[src/rtl/wb_arbiter_if.sv]
`default_nettype none
// ============================================================================
// Module   : wb_arbiter_if
// Purpose  : Bundles the systolic-array write-back lanes, the SRAM write port
//            and the arbiter status lines into one interface.
// Ports    : master - arbiter view (drives SRAM write and status lines)
//            slave  - environment view (drives lanes, sram_ready, clear)
// Revision : 1.0 - initial release
// ============================================================================
interface wb_arbiter_if #(
  parameter int SA_NUM          = 3,
  parameter int SA_OUTPUT_WIDTH = 12,
  parameter int SRAM_ADDR_SIZE  = 10
);
  // Producer side: one entry per lane
  logic [SA_NUM-1:0][3:0]                 pool_rd_en_out;
  logic [SA_NUM-1:0][SA_OUTPUT_WIDTH-1:0] pool_out;
  logic [SA_NUM-1:0][SRAM_ADDR_SIZE-1:0]  fifo_wr_addr;
  // SRAM write port
  logic                                   sram_ready;
  logic                                   sram_wen;
  logic [SRAM_ADDR_SIZE-1:0]              sram_waddr;
  logic [SA_OUTPUT_WIDTH-1:0]             sram_wdata;
  // Control / status
  logic                                   clear_overflow;
  logic [SA_NUM-1:0]                      lane_full;
  logic [SA_NUM-1:0]                      overflow;
  logic                                   idle;

  modport master (
    input  pool_rd_en_out, pool_out, fifo_wr_addr, sram_ready, clear_overflow,
    output sram_wen, sram_waddr, sram_wdata, lane_full, overflow, idle
  );

  modport slave (
    output pool_rd_en_out, pool_out, fifo_wr_addr, sram_ready, clear_overflow,
    input  sram_wen, sram_waddr, sram_wdata, lane_full, overflow, idle
  );
endinterface
`default_nettype wire

[src/rtl/wb_arbiter.sv]
`default_nettype none
// ============================================================================
// Module   : wb_arbiter
// Purpose  : Collects write-backs from SA_NUM lanes into per-lane FIFOs and
//            drains them round-robin into a single registered SRAM write port.
// Ports    : clk    - clock, rising edge
//            resetn - asynchronous active-low reset
//            bus    - wb_arbiter_if.master: lane inputs, SRAM write port,
//                     clear_overflow, lane_full, overflow, idle
// Revision : 1.0 - initial release
// ============================================================================
module wb_arbiter #(
  parameter int SA_NUM          = 3,
  parameter int SA_OUTPUT_WIDTH = 12,
  parameter int SRAM_ADDR_SIZE  = 10,
  parameter int FIFO_DEPTH      = 4
) (
  input  logic          clk,
  input  logic          resetn,
  wb_arbiter_if.master  bus
);

  localparam int c_PTR_W   = $clog2(FIFO_DEPTH);
  localparam int c_CNT_W   = $clog2(FIFO_DEPTH + 1);
  localparam int c_LANE_W  = (SA_NUM > 1) ? $clog2(SA_NUM) : 1;
  localparam int c_ENTRY_W = SRAM_ADDR_SIZE + SA_OUTPUT_WIDTH;

  logic [SA_NUM-1:0]     w_valid;
  logic [SA_NUM-1:0]     w_push;
  logic [SA_NUM-1:0]     w_pop;
  logic [SA_NUM-1:0]     w_drop;
  logic [SA_NUM-1:0]     w_nonempty;
  logic [SA_NUM-1:0]     w_full;
  logic [c_ENTRY_W-1:0]  w_head [SA_NUM];

  logic                  w_load;
  logic                  w_any;
  logic [c_LANE_W-1:0]   w_grant;
  int                    w_idx;

  logic                  r_wen;
  logic [SRAM_ADDR_SIZE-1:0]  r_waddr;
  logic [SA_OUTPUT_WIDTH-1:0] r_wdata;
  logic [SA_NUM-1:0]     r_ovf;
  logic [c_LANE_W-1:0]   r_last;

  // The output register may take a new entry when it is empty or being accepted.
  assign w_load = ~r_wen | bus.sram_ready;

  // --------------------------------------------------------------------------
  // Per-lane FIFOs
  // --------------------------------------------------------------------------
  for (genvar i = 0; i < SA_NUM; i++) begin : g_lane
    logic [c_ENTRY_W-1:0] r_mem [FIFO_DEPTH];
    logic [c_PTR_W-1:0]   r_wr_ptr;
    logic [c_PTR_W-1:0]   r_rd_ptr;
    logic [c_CNT_W-1:0]   r_count;

    assign w_valid[i]    = |bus.pool_rd_en_out[i];
    assign w_full[i]     = (r_count == c_CNT_W'(FIFO_DEPTH));
    assign w_nonempty[i] = (r_count != '0);
    assign w_pop[i]      = w_load & w_any & (w_grant == c_LANE_W'(i));
    // A full lane still accepts a push when its head leaves at the same edge.
    assign w_push[i]     = w_valid[i] & (~w_full[i] | w_pop[i]);
    assign w_drop[i]     = w_valid[i] & w_full[i] & ~w_pop[i];
    assign w_head[i]     = r_mem[r_rd_ptr];

    always_ff @(posedge clk) begin
      if (w_push[i]) begin
        r_mem[r_wr_ptr] <= {bus.fifo_wr_addr[i], bus.pool_out[i]};
      end
    end

    always_ff @(posedge clk or negedge resetn) begin
      if (!resetn) begin
        r_wr_ptr <= '0;
        r_rd_ptr <= '0;
        r_count  <= '0;
      end else begin
        if (w_push[i]) r_wr_ptr <= r_wr_ptr + c_PTR_W'(1);
        if (w_pop[i])  r_rd_ptr <= r_rd_ptr + c_PTR_W'(1);
        case ({w_push[i], w_pop[i]})
          2'b10:   r_count <= r_count + c_CNT_W'(1);
          2'b01:   r_count <= r_count - c_CNT_W'(1);
          default: r_count <= r_count;
        endcase
      end
    end
  end

  // --------------------------------------------------------------------------
  // Round-robin grant: scan from the lane after r_last. The scan runs from the
  // farthest lane back to the nearest so the nearest non-empty lane is kept.
  // --------------------------------------------------------------------------
  always_comb begin
    w_any   = 1'b0;
    w_grant = r_last;
    w_idx   = 0;
    for (int k = SA_NUM; k >= 1; k--) begin
      w_idx = (int'(r_last) + k) % SA_NUM;
      if (w_nonempty[c_LANE_W'(w_idx)]) begin
        w_any   = 1'b1;
        w_grant = c_LANE_W'(w_idx);
      end
    end
  end

  // --------------------------------------------------------------------------
  // Output register, last-granted pointer and sticky overflow flags
  // --------------------------------------------------------------------------
  always_ff @(posedge clk or negedge resetn) begin
    if (!resetn) begin
      r_wen   <= 1'b0;
      r_waddr <= '0;
      r_wdata <= '0;
      r_ovf   <= '0;
      r_last  <= c_LANE_W'(SA_NUM - 1);
    end else begin
      // A drop at the clearing edge survives the clear.
      r_ovf <= (bus.clear_overflow ? '0 : r_ovf) | w_drop;
      if (w_load) begin
        r_wen <= w_any;
        if (w_any) begin
          {r_waddr, r_wdata} <= w_head[w_grant];
          r_last             <= w_grant;
        end
      end
    end
  end

  assign bus.sram_wen   = r_wen;
  assign bus.sram_waddr = r_waddr;
  assign bus.sram_wdata = r_wdata;
  assign bus.lane_full  = w_full;
  assign bus.overflow   = r_ovf;
  assign bus.idle       = ~(|w_nonempty) & ~r_wen;

endmodule
`default_nettype wire
[src/flat_wrapper.sv]
// flat-port wrapper written by rule: the top's interface ports become plain ports
module wb_arbiter_flat 
#(
  parameter int SA_NUM          = 3,
  parameter int SA_OUTPUT_WIDTH = 12,
  parameter int SRAM_ADDR_SIZE  = 10,
  parameter int FIFO_DEPTH      = 4
)
  (clk, resetn, bus_pool_rd_en_out, bus_pool_out, bus_fifo_wr_addr, bus_sram_ready, bus_clear_overflow, bus_sram_wen, bus_sram_waddr, bus_sram_wdata, bus_lane_full, bus_overflow, bus_idle);
  wb_arbiter_if #(.SA_NUM(SA_NUM), .SA_OUTPUT_WIDTH(SA_OUTPUT_WIDTH), .SRAM_ADDR_SIZE(SRAM_ADDR_SIZE)) bus_i ();
  input  logic clk;
  input  logic resetn;
  input wire logic [$bits(bus_i.pool_rd_en_out)-1:0] bus_pool_rd_en_out;
  input wire logic [$bits(bus_i.pool_out)-1:0] bus_pool_out;
  input wire logic [$bits(bus_i.fifo_wr_addr)-1:0] bus_fifo_wr_addr;
  input wire logic [$bits(bus_i.sram_ready)-1:0] bus_sram_ready;
  input wire logic [$bits(bus_i.clear_overflow)-1:0] bus_clear_overflow;
  output wire logic [$bits(bus_i.sram_wen)-1:0] bus_sram_wen;
  output wire logic [$bits(bus_i.sram_waddr)-1:0] bus_sram_waddr;
  output wire logic [$bits(bus_i.sram_wdata)-1:0] bus_sram_wdata;
  output wire logic [$bits(bus_i.lane_full)-1:0] bus_lane_full;
  output wire logic [$bits(bus_i.overflow)-1:0] bus_overflow;
  output wire logic [$bits(bus_i.idle)-1:0] bus_idle;
  assign bus_i.pool_rd_en_out = bus_pool_rd_en_out;
  assign bus_i.pool_out = bus_pool_out;
  assign bus_i.fifo_wr_addr = bus_fifo_wr_addr;
  assign bus_i.sram_ready = bus_sram_ready;
  assign bus_i.clear_overflow = bus_clear_overflow;
  assign bus_sram_wen = bus_i.sram_wen;
  assign bus_sram_waddr = bus_i.sram_waddr;
  assign bus_sram_wdata = bus_i.sram_wdata;
  assign bus_lane_full = bus_i.lane_full;
  assign bus_overflow = bus_i.overflow;
  assign bus_idle = bus_i.idle;
  wb_arbiter #(.SA_NUM(SA_NUM), .SA_OUTPUT_WIDTH(SA_OUTPUT_WIDTH), .SRAM_ADDR_SIZE(SRAM_ADDR_SIZE), .FIFO_DEPTH(FIFO_DEPTH)) u_core (.clk(clk), .resetn(resetn), .bus(bus_i));
endmodule
[config.mk]
export PLATFORM = ihp-sg13g2
export DESIGN_NAME = wb_arbiter_flat
export DESIGN_NICKNAME = d
export VERILOG_FILES = /design/src/rtl/wb_arbiter_if.sv /design/src/rtl/wb_arbiter.sv /design/src/flat_wrapper.sv
export SDC_FILE = /design/constraint.sdc
export NUM_CORES = 1
export LEC_CHECK = 0
export BUFFER_PORTS_ARGS = -buffer_cell sg13g2_buf_2
export CAP_MARGIN = 20
export CORE_MARGIN = 18
export CORE_UTILIZATION = 55
export CTS_CLUSTER_SIZE = 5
export DETAILED_ROUTE_END_ITERATION = 8
export PLACE_DENSITY = 0.81
export SETUP_SLACK_MARGIN = 0.4
export SYNTH_ARGS = -nofsm -noshare
export SYNTH_HDL_FRONTEND = slang
export SYNTH_SLANG_ARGS = --single-unit
[constraint.sdc]
create_clock -name clk -period 3.8 [get_ports clk]
set_clock_uncertainty 0.15 [all_clocks]
set_input_delay 0 -clock clk [delete_from_list [all_inputs] [get_ports clk]]
set_output_delay 0 -clock clk [all_outputs]
set_load 0.005 [all_outputs]
==> metrics.txt, run 1 <==
status finished with violations; failing checks fanout limit; synthesized instance count 975; setup ws final about 1200 ps; starting density of the core a little under three fifths; area post-placement about 29000 um^2; fmax around 380 MHz; Ys Warns 1; Clock Path Buffers 3; setup TNS 0 ps; Max IR drop VDD 6.24 mV; Synth-to-Final Area Change 29.5%; routed length on Metal4 between 700 and 800 um; grt total ovfl 0; count of clock tree sinks between 300 and 400; internal power 12500 uW; switching power 3640 uW; fillcell total 1771; dominant synthesized flop cell dfrbpq_1; Avg Synthesized Cell Area around 27 um^2; RSZ-0062 raised after global routing false; minimum clock period 2600 ps; WP data required about 3900 ps; Reg2Reg Setup Slack around 1200 ps; first-pass GRT wire length a little over 70000 um; Clock transition at path regs ~20 ps; max cap viols 0; DR DRC count 0; leakage approximately 1.1 uW; mapped cell area about 26000 um^2; initial antenna violation count 0; largest net degree at the start of global routing 17; Synth Register Bits around 310; Startpoint Class register; Hold Crit Class input pin to register; simple-gate portion of the synthesized area 4.38%; via/cell ratio around 6.0; Pre-Repair DR Iteration Count 4; GP Congestion 0.515; Die ar. about 64000 um^2; Rows between 50 and 60; final instance area roughly 34000 um^2; Hold Path Stages 5; post-synthesis mux area share roughly 28%; Die Wd approximately 250 um; initial drt markers 508; WL final 46600 um; Worst Reg2Reg Path Length in Cells 9; Rel. slew slack roughly 68%; largest family of logic cells by synthesized area multiplexers; I/O pins between 100 and 150; Pwr per Cell Area between 400 and 500 nW/um^2; # diodes 0; via count 9032; max-fanout violation count 1; Setup-failing EPs final 0; floorplan die height approximately 250 um; Post-DRT Antenna Nets 0; xor/xnor cell area share of the yosys netlist 0.954%; number of global-route vias before repair 9885; fin crit share about 70%; Worst EP arrival 2710 ps; fraction of layout cells with a size suffix above 1 between 10% and 20%; Hold Fails Final Rpt 0; Worst-Skew Late Latency around 390 ps; Place WS approximately 1300 ps; Final nets 1595; worst slew pin tran between 800 and 900 ps; Yosys cell types 37; clock buffer count from CTS 80; routed len/inst 30.8 um; Power Total between 15000 and 20000 uW; Worst Setup End Kind register; Core Box Area 46600 um^2; DRT Metal2 WL 26300 um; Sequential Power Share 46.3%; PortBufs 111; Root Buffer buf_8; tap cell count 0; post-synthesis compound-gate area fraction 3.16%; post-DP HPWL 33100 um; Gate power share 27.4%; Slew Limit Fails 0; TritonCTS clock tree done; Total GRT Usage 9.52%; Sw Ratio 22.5%; H-tree levels 4; sequential share of the synthesized area 59.3%; Metal3 wire len between 15000 and 20000 um; critical path type register to register; CTS resizes 0; worst-path fanout max 8; Clock Power Share a little over a quarter
-- path summary, 6_finish.rpt --
| kind | start | endpoint |
|---|---|---|
| worst max register to register | u_core.g_lane[0].r_count[0]$_DFFE_PN0P_ | u_core.g_lane[1].r_mem[3][13]$_DFFE_PP_ |
| worst min register to register | u_core.bus.overflow[0]$_DFF_PN0_ | u_core.bus.overflow[0]$_DFF_PN0_ |
| worst min-delay path | bus_pool_rd_en_out[0] | u_core.g_lane[0].r_wr_ptr[0]$_DFFE_PN0P_ |
| max in group asynchronous | resetn | u_core.bus.sram_wdata[4]$_DFFE_PN0P_ |
| min in group asynchronous | resetn | u_core.g_lane[2].r_count[0]$_DFFE_PN0P_ |
| worst max-delay path | u_core.g_lane[0].r_count[0]$_DFFE_PN0P_ | u_core.g_lane[1].r_mem[3][13]$_DFFE_PP_ |
-- cells in the mapped netlist, types with 14 or more instances --
| master | number | area share (%) |
|---|---|---|
| o21ai_1 | 15 | 0.53 |
| a22oi_1 | 50 | 2.1 |
| buf_1 | 40 | 1.1 |
| nand2_1 | 17 | 0.48 |
| mux2_1 | 263 | 18 |
| xnor2_1 | 14 | 0.79 |
| inv_1 | 36 | 0.76 |
| nor2_1 | 37 | 1.0 |
| nor2b_1 | 26 | 0.91 |
| mux4_1 | 66 | 9.7 |
| dfrbpq_1 | 313 | 59 |
| buf_2 | 23 | 0.81 |
-- worst max-delay path: stages (launching register included) --
cell and delay [ps]:
dfrbpq_1 180, buf_1 140, or3_2 240, and2_1 110, nor4_2 340, o21ai_1 340, nor3_2 220, buf_1 230
buf_1 290, mux2_1 230
-- layer usage --
metal / track usage (%) / share of wire, %
Metal2: 24.6 / 56
Metal3: 14.4 / 42
Metal4: 0.169 / 1.6
Metal5: 0 / 0.043
-- repair_timing --
action                    in CTS  in global routing
hold buffers                  79                  0
setup buffers                  0                  0
hold endpoints to repair     306                  0
-- stage by stage --
step                util [%]  hold WS [ps]  instances
global placement        61.2          17.1       1352
global route            71.8         0.180       1513
finish                  71.8          7.73       1513
floorplan                  -         -69.1       1238
detailed placement      61.2          24.4       1352
CTS                     71.8         0.983       1513
-- cell usage in the layout, fill, tap and decap left out, drive strengths merged --
cell / netlist / layout
nand2: 17 / 17
nand2b: 5 / 5
or2: 2 / 2
nor2b: 26 / 26
buf: 75 / 270
o21ai: 15 / 15
a21o: 2 / 2
mux4: 66 / 66
a22oi: 50 / 50
and4: 1 / 1
tiehi: 1 / 264
nor4: 3 / 3
or3: 4 / 4
a221oi: 3 / 3
dlygate4sd3: 0 / 79
or4: 2 / 2
nand3: 9 / 9
nor3: 9 / 9
mux2: 266 / 266
nand4: 4 / 4
xor2: 3 / 3
inv: 36 / 37
nand3b: 1 / 1
dfrbpq: 313 / 313
and2: 4 / 4
xnor2: 14 / 14
nor2: 37 / 37
a21oi: 7 / 7
-- power groups by stage --
stage / Sequential (uW) / Combinational (uW) / Clock [uW]
final: 7500 / 4430 / 4260
after global routing: 7620 / 4750 / 4420
after CTS: 7510 / 4440 / 4280
after detailed placement: 7510 / 4320 / 0
after global placement: 7460 / 4230 / 0
after floorplan: 7220 / 3600 / 0
-- logic make-up after synthesis --
kind of cell,after synthesis
other,1
buffers and inverters,111
muxes,332
xor gates and xnor gates,17
AOI/OAI and AO/OA,77
DFF,313
and+or+nand+nor,124
-- cell type report --
class | instances | area, um^2 | share of cell area [%]
tie cells | 264 | 1920 | 5.72
flip-flops and latches | 313 | 15300 | 45.8
clock inverters | 1 | 7.26 | 0.0217
clock buffers | 81 | 3650 | 10.9
repair buffers | 268 | 2860 | 8.54
inverters | 36 | 196 | 0.585
multi-input cells | 550 | 9540 | 28.5
-- sequential cells by signal, indices dropped and copies added, names as in the netlist --
name and flops:
u_core.bus.overflow 3, u_core.bus.sram_waddr 10, u_core.bus.sram_wdata 12, u_core.bus.sram_wen 1, u_core.g_lane.r_count 9, u_core.g_lane.r_mem 264, u_core.g_lane.r_rd_ptr 6, u_core.g_lane.r_wr_ptr 6
u_core.r_last 2
Power figures use the tool's default switching activity.
==> inputs of run 2 (changes only) <==
- CORE_UTILIZATION: 55 -> 53
- clock period: 3.8 -> 2.21 ns (I/O delays scaled with it)
==> metrics.txt, run 2 (synthesized netlist as in run 1, its figures left out) <==
Core Box Area 48300 um^2 (+3.6%); Die ar. 66000 um^2 (+3.2%); Rows 58 (+1.8%); clock buffer count from CTS 80 (unchanged); Clock transition at path regs 20 ps (about the same); max cap viols 0 (unchanged); GP Congestion 0.507 (-1.6%); internal power 22000 uW (+76%); count of clock tree sinks 313 (unchanged); Max IR drop VDD 9.79 mV (+57%); Buf/Inv on CP 3 (unchanged); Hold Fails Final Rpt 0 (unchanged); failing checks fanout limit; commonest non-fill, non-tap cell in the layout dfrbpq_1; TritonCTS clock tree done; Crit path max-delay family compound AO/OA/AOI/OAI gates; max FFs per register 264 (unchanged); Power Total 28400 uW (+75%); PortBufs 111 (unchanged); # diodes 0 (unchanged); Slew Limit Fails 0 (unchanged); Pre-Repair DR Iteration Count 5 (+1); Worst Reg2Reg Path Length in Cells 9 (unchanged); Rel. slew slack 82.5% (+15 points); Post-Place Cells 1368 (+1.2%); Clock Power Share 25.9% (-0.4 points); routed len/inst 29.7 um (-3.7%); largest net degree at the start of global routing 17 (unchanged); switching power 6360 uW (+74%); Hold Crit Class input pin to register; status finished with violations; WP data required 2300 ps (-1610 ps); Worst path max stage delay 250 ps (-90 ps); Post-DRT Antenna Nets 0 (unchanged); hold slack 49.7 ps (+41.9 ps); critical path type register to register; Setup-failing EPs final 0 (unchanged); fraction of layout cells with a size suffix above 1 17.6% (+3.9 points); DR DRC count 0 (unchanged); grt total ovfl 0 (unchanged); tap cell count 0 (unchanged); CP most frequent cell buf_1; minimum clock period 1760 ps (-836 ps); worst slew pin tran 439 ps (-368 ps); Synth-to-Final Area Change 32.7%; via count 9221 (+2.1%); Die Wd 257 um (+1.6%); Startpoint Class register; WL final 46800 um (+0.40%); initial drt markers 377 (-26%); Gate power share 28.6% (+1.2 points); Hold Path End u_core.bus.overflow[0]$_DFF_PN0_; setup TNS 0 ps (unchanged); leakage 1.22 uW (+6.3%); Worst Setup End Kind register; worst r2r src u_core.g_lane[0].r_count[0]$_DFFE_PN0P_; starting density of the core 53.6% (-1.9 points); fin cells 1577 (+4.2%); Hold Path Stages 4 (-1); first-pass GRT wire length 72100 um (+0.28%); I/O pins 112 (unchanged); initial antenna violation count 0 (unchanged); Worst-Skew Late Latency 390 ps (about the same); max-fanout violation count 1 (unchanged); Pwr per Cell Area 827 nW/um^2 (+71%); fin crit share 79.8% (+11 points); fmax 567 MHz (+47%); floorplan die height 257 um (+1.6%); via/cell ratio 5.85 (-2.1%); worst-path fanout max 8 (unchanged); Reg2Reg Setup Slack 450 ps (-750 ps); H-tree levels 4 (unchanged); Sequential Power Share 45.5% (-0.8 points); Final nets 1656 (+3.8%); Reg2Reg Capture Point u_core.bus.sram_wdata[8]$_DFFE_PN0P_; Clock Path Buffers 3 (unchanged); number of global-route vias before repair 9975 (+0.91%); Worst EP arrival 1860 ps (-850 ps); RSZ-0062 raised after global routing true; slowest CP cell buf_1; post-DP HPWL 33200 um (+0.27%); Sw Ratio 22.4% (-0.11 points); CP cell instances or3_2 -> buf_1 -> buf_1 -> nor3_1 -> nor2_1 -> a21oi_2 -> buf_1 -> a22oi_1 -> a22oi_1; Top reg by flops u_core.g_lane.r_mem; Total GRT Usage 9.31% (-0.21 points); Root Buffer buf_8; most frequent cells in the layout dfrbpq_1 (308), tiehi (264), mux2_1 (263), buf_2 (143), buf_1 (88); min-delay src bus_clear_overflow
## run 2: cell count changes in the layout (fill, tap and decap cells not counted), sizes merged
cell / previous run / this run
buf: 270 / 337
dlygate4sd3: 79 / 76
## run 2: area by class of cell
cell class	instances	area, um^2
tie	264	1920
sequential	313	15300
inverter	36	196
timing repair buffer	329	3610
fill	1856	14000
clock inverter	1	7.26
clock buffer	84	3670
multi-input combinational	550	9580
## run 2: power groups by stage
stage,registers [uW],clock network [uW],logic (uW)
finish,12900,7350,8110
global placement,12900,0,7400
CTS,12900,7390,7890
global route,13200,7630,8650
floorplan,12400,0,6210
detailed placement,13000,0,7560
## run 2: worst max path at each step
stage	cells past startpoint	from	slack, ps	endpoint
finish	9	u_core.g_lane[0].r_count[0]$_DFFE_PN0P_	450	u_core.bus.sram_wdata[8]$_DFFE_PN0P_
CTS	8	u_core.g_lane[0].r_count[1]$_DFFE_PN0P_	400	u_core.g_lane[2].r_mem[0][10]$_DFFE_PP_
detailed placement	7	u_core.g_lane[0].r_count[1]$_DFFE_PN0P_	220	u_core.g_lane[1].r_mem[1][19]$_DFFE_PP_
global route	9	u_core.g_lane[0].r_count[0]$_DFFE_PN0P_	370	u_core.bus.sram_wdata[3]$_DFFE_PN0P_
global placement	8	u_core.g_lane[1].r_count[0]$_DFFE_PN0P_	260	u_core.g_lane[0].r_mem[2][8]$_DFFE_PP_
floorplan	10	u_core.g_lane[0].r_count[0]$_DFFE_PN0P_	390	u_core.g_lane[1].r_mem[1][10]$_DFFE_PP_
## run 2: per-layer routing
metal | wire length, um | share of wire (%) | vias up | track usage, %
Metal1 | - | - | 4821 | -
Metal2 | 25900 | 55 | 4264 | 23.4
Metal3 | 20100 | 43 | 134 | 14.7
Metal4 | 750 | 1.6 | 2 | 0.0197
Metal5 | 5 | 0.011 | - | 0
## run 2: stage by stage
step	area [um^2]	utilization, %	setup WS (ps)
final	34300	71.1	447
after global routing	34300	71.1	371
after CTS	34000	70.4	403
after detailed placement	28800	59.7	215
after global placement	28800	59.7	262
after floorplan	27800	-	394
## run 2: tightest hold or removal path, delay by kind of cell
kind / cells / cell delay [ps]
buf+inv: 2 / 430
simple gates: 1 / 70
compound gates: 1 / 40
## run 2: timing repair
item	CTS	global route
gates resized for setup	18	29
setup endpoints to repair	234	233
hold buffers	76	0
hold endpoints to repair	297	0
pin swaps	7	13
setup buffers	18	30
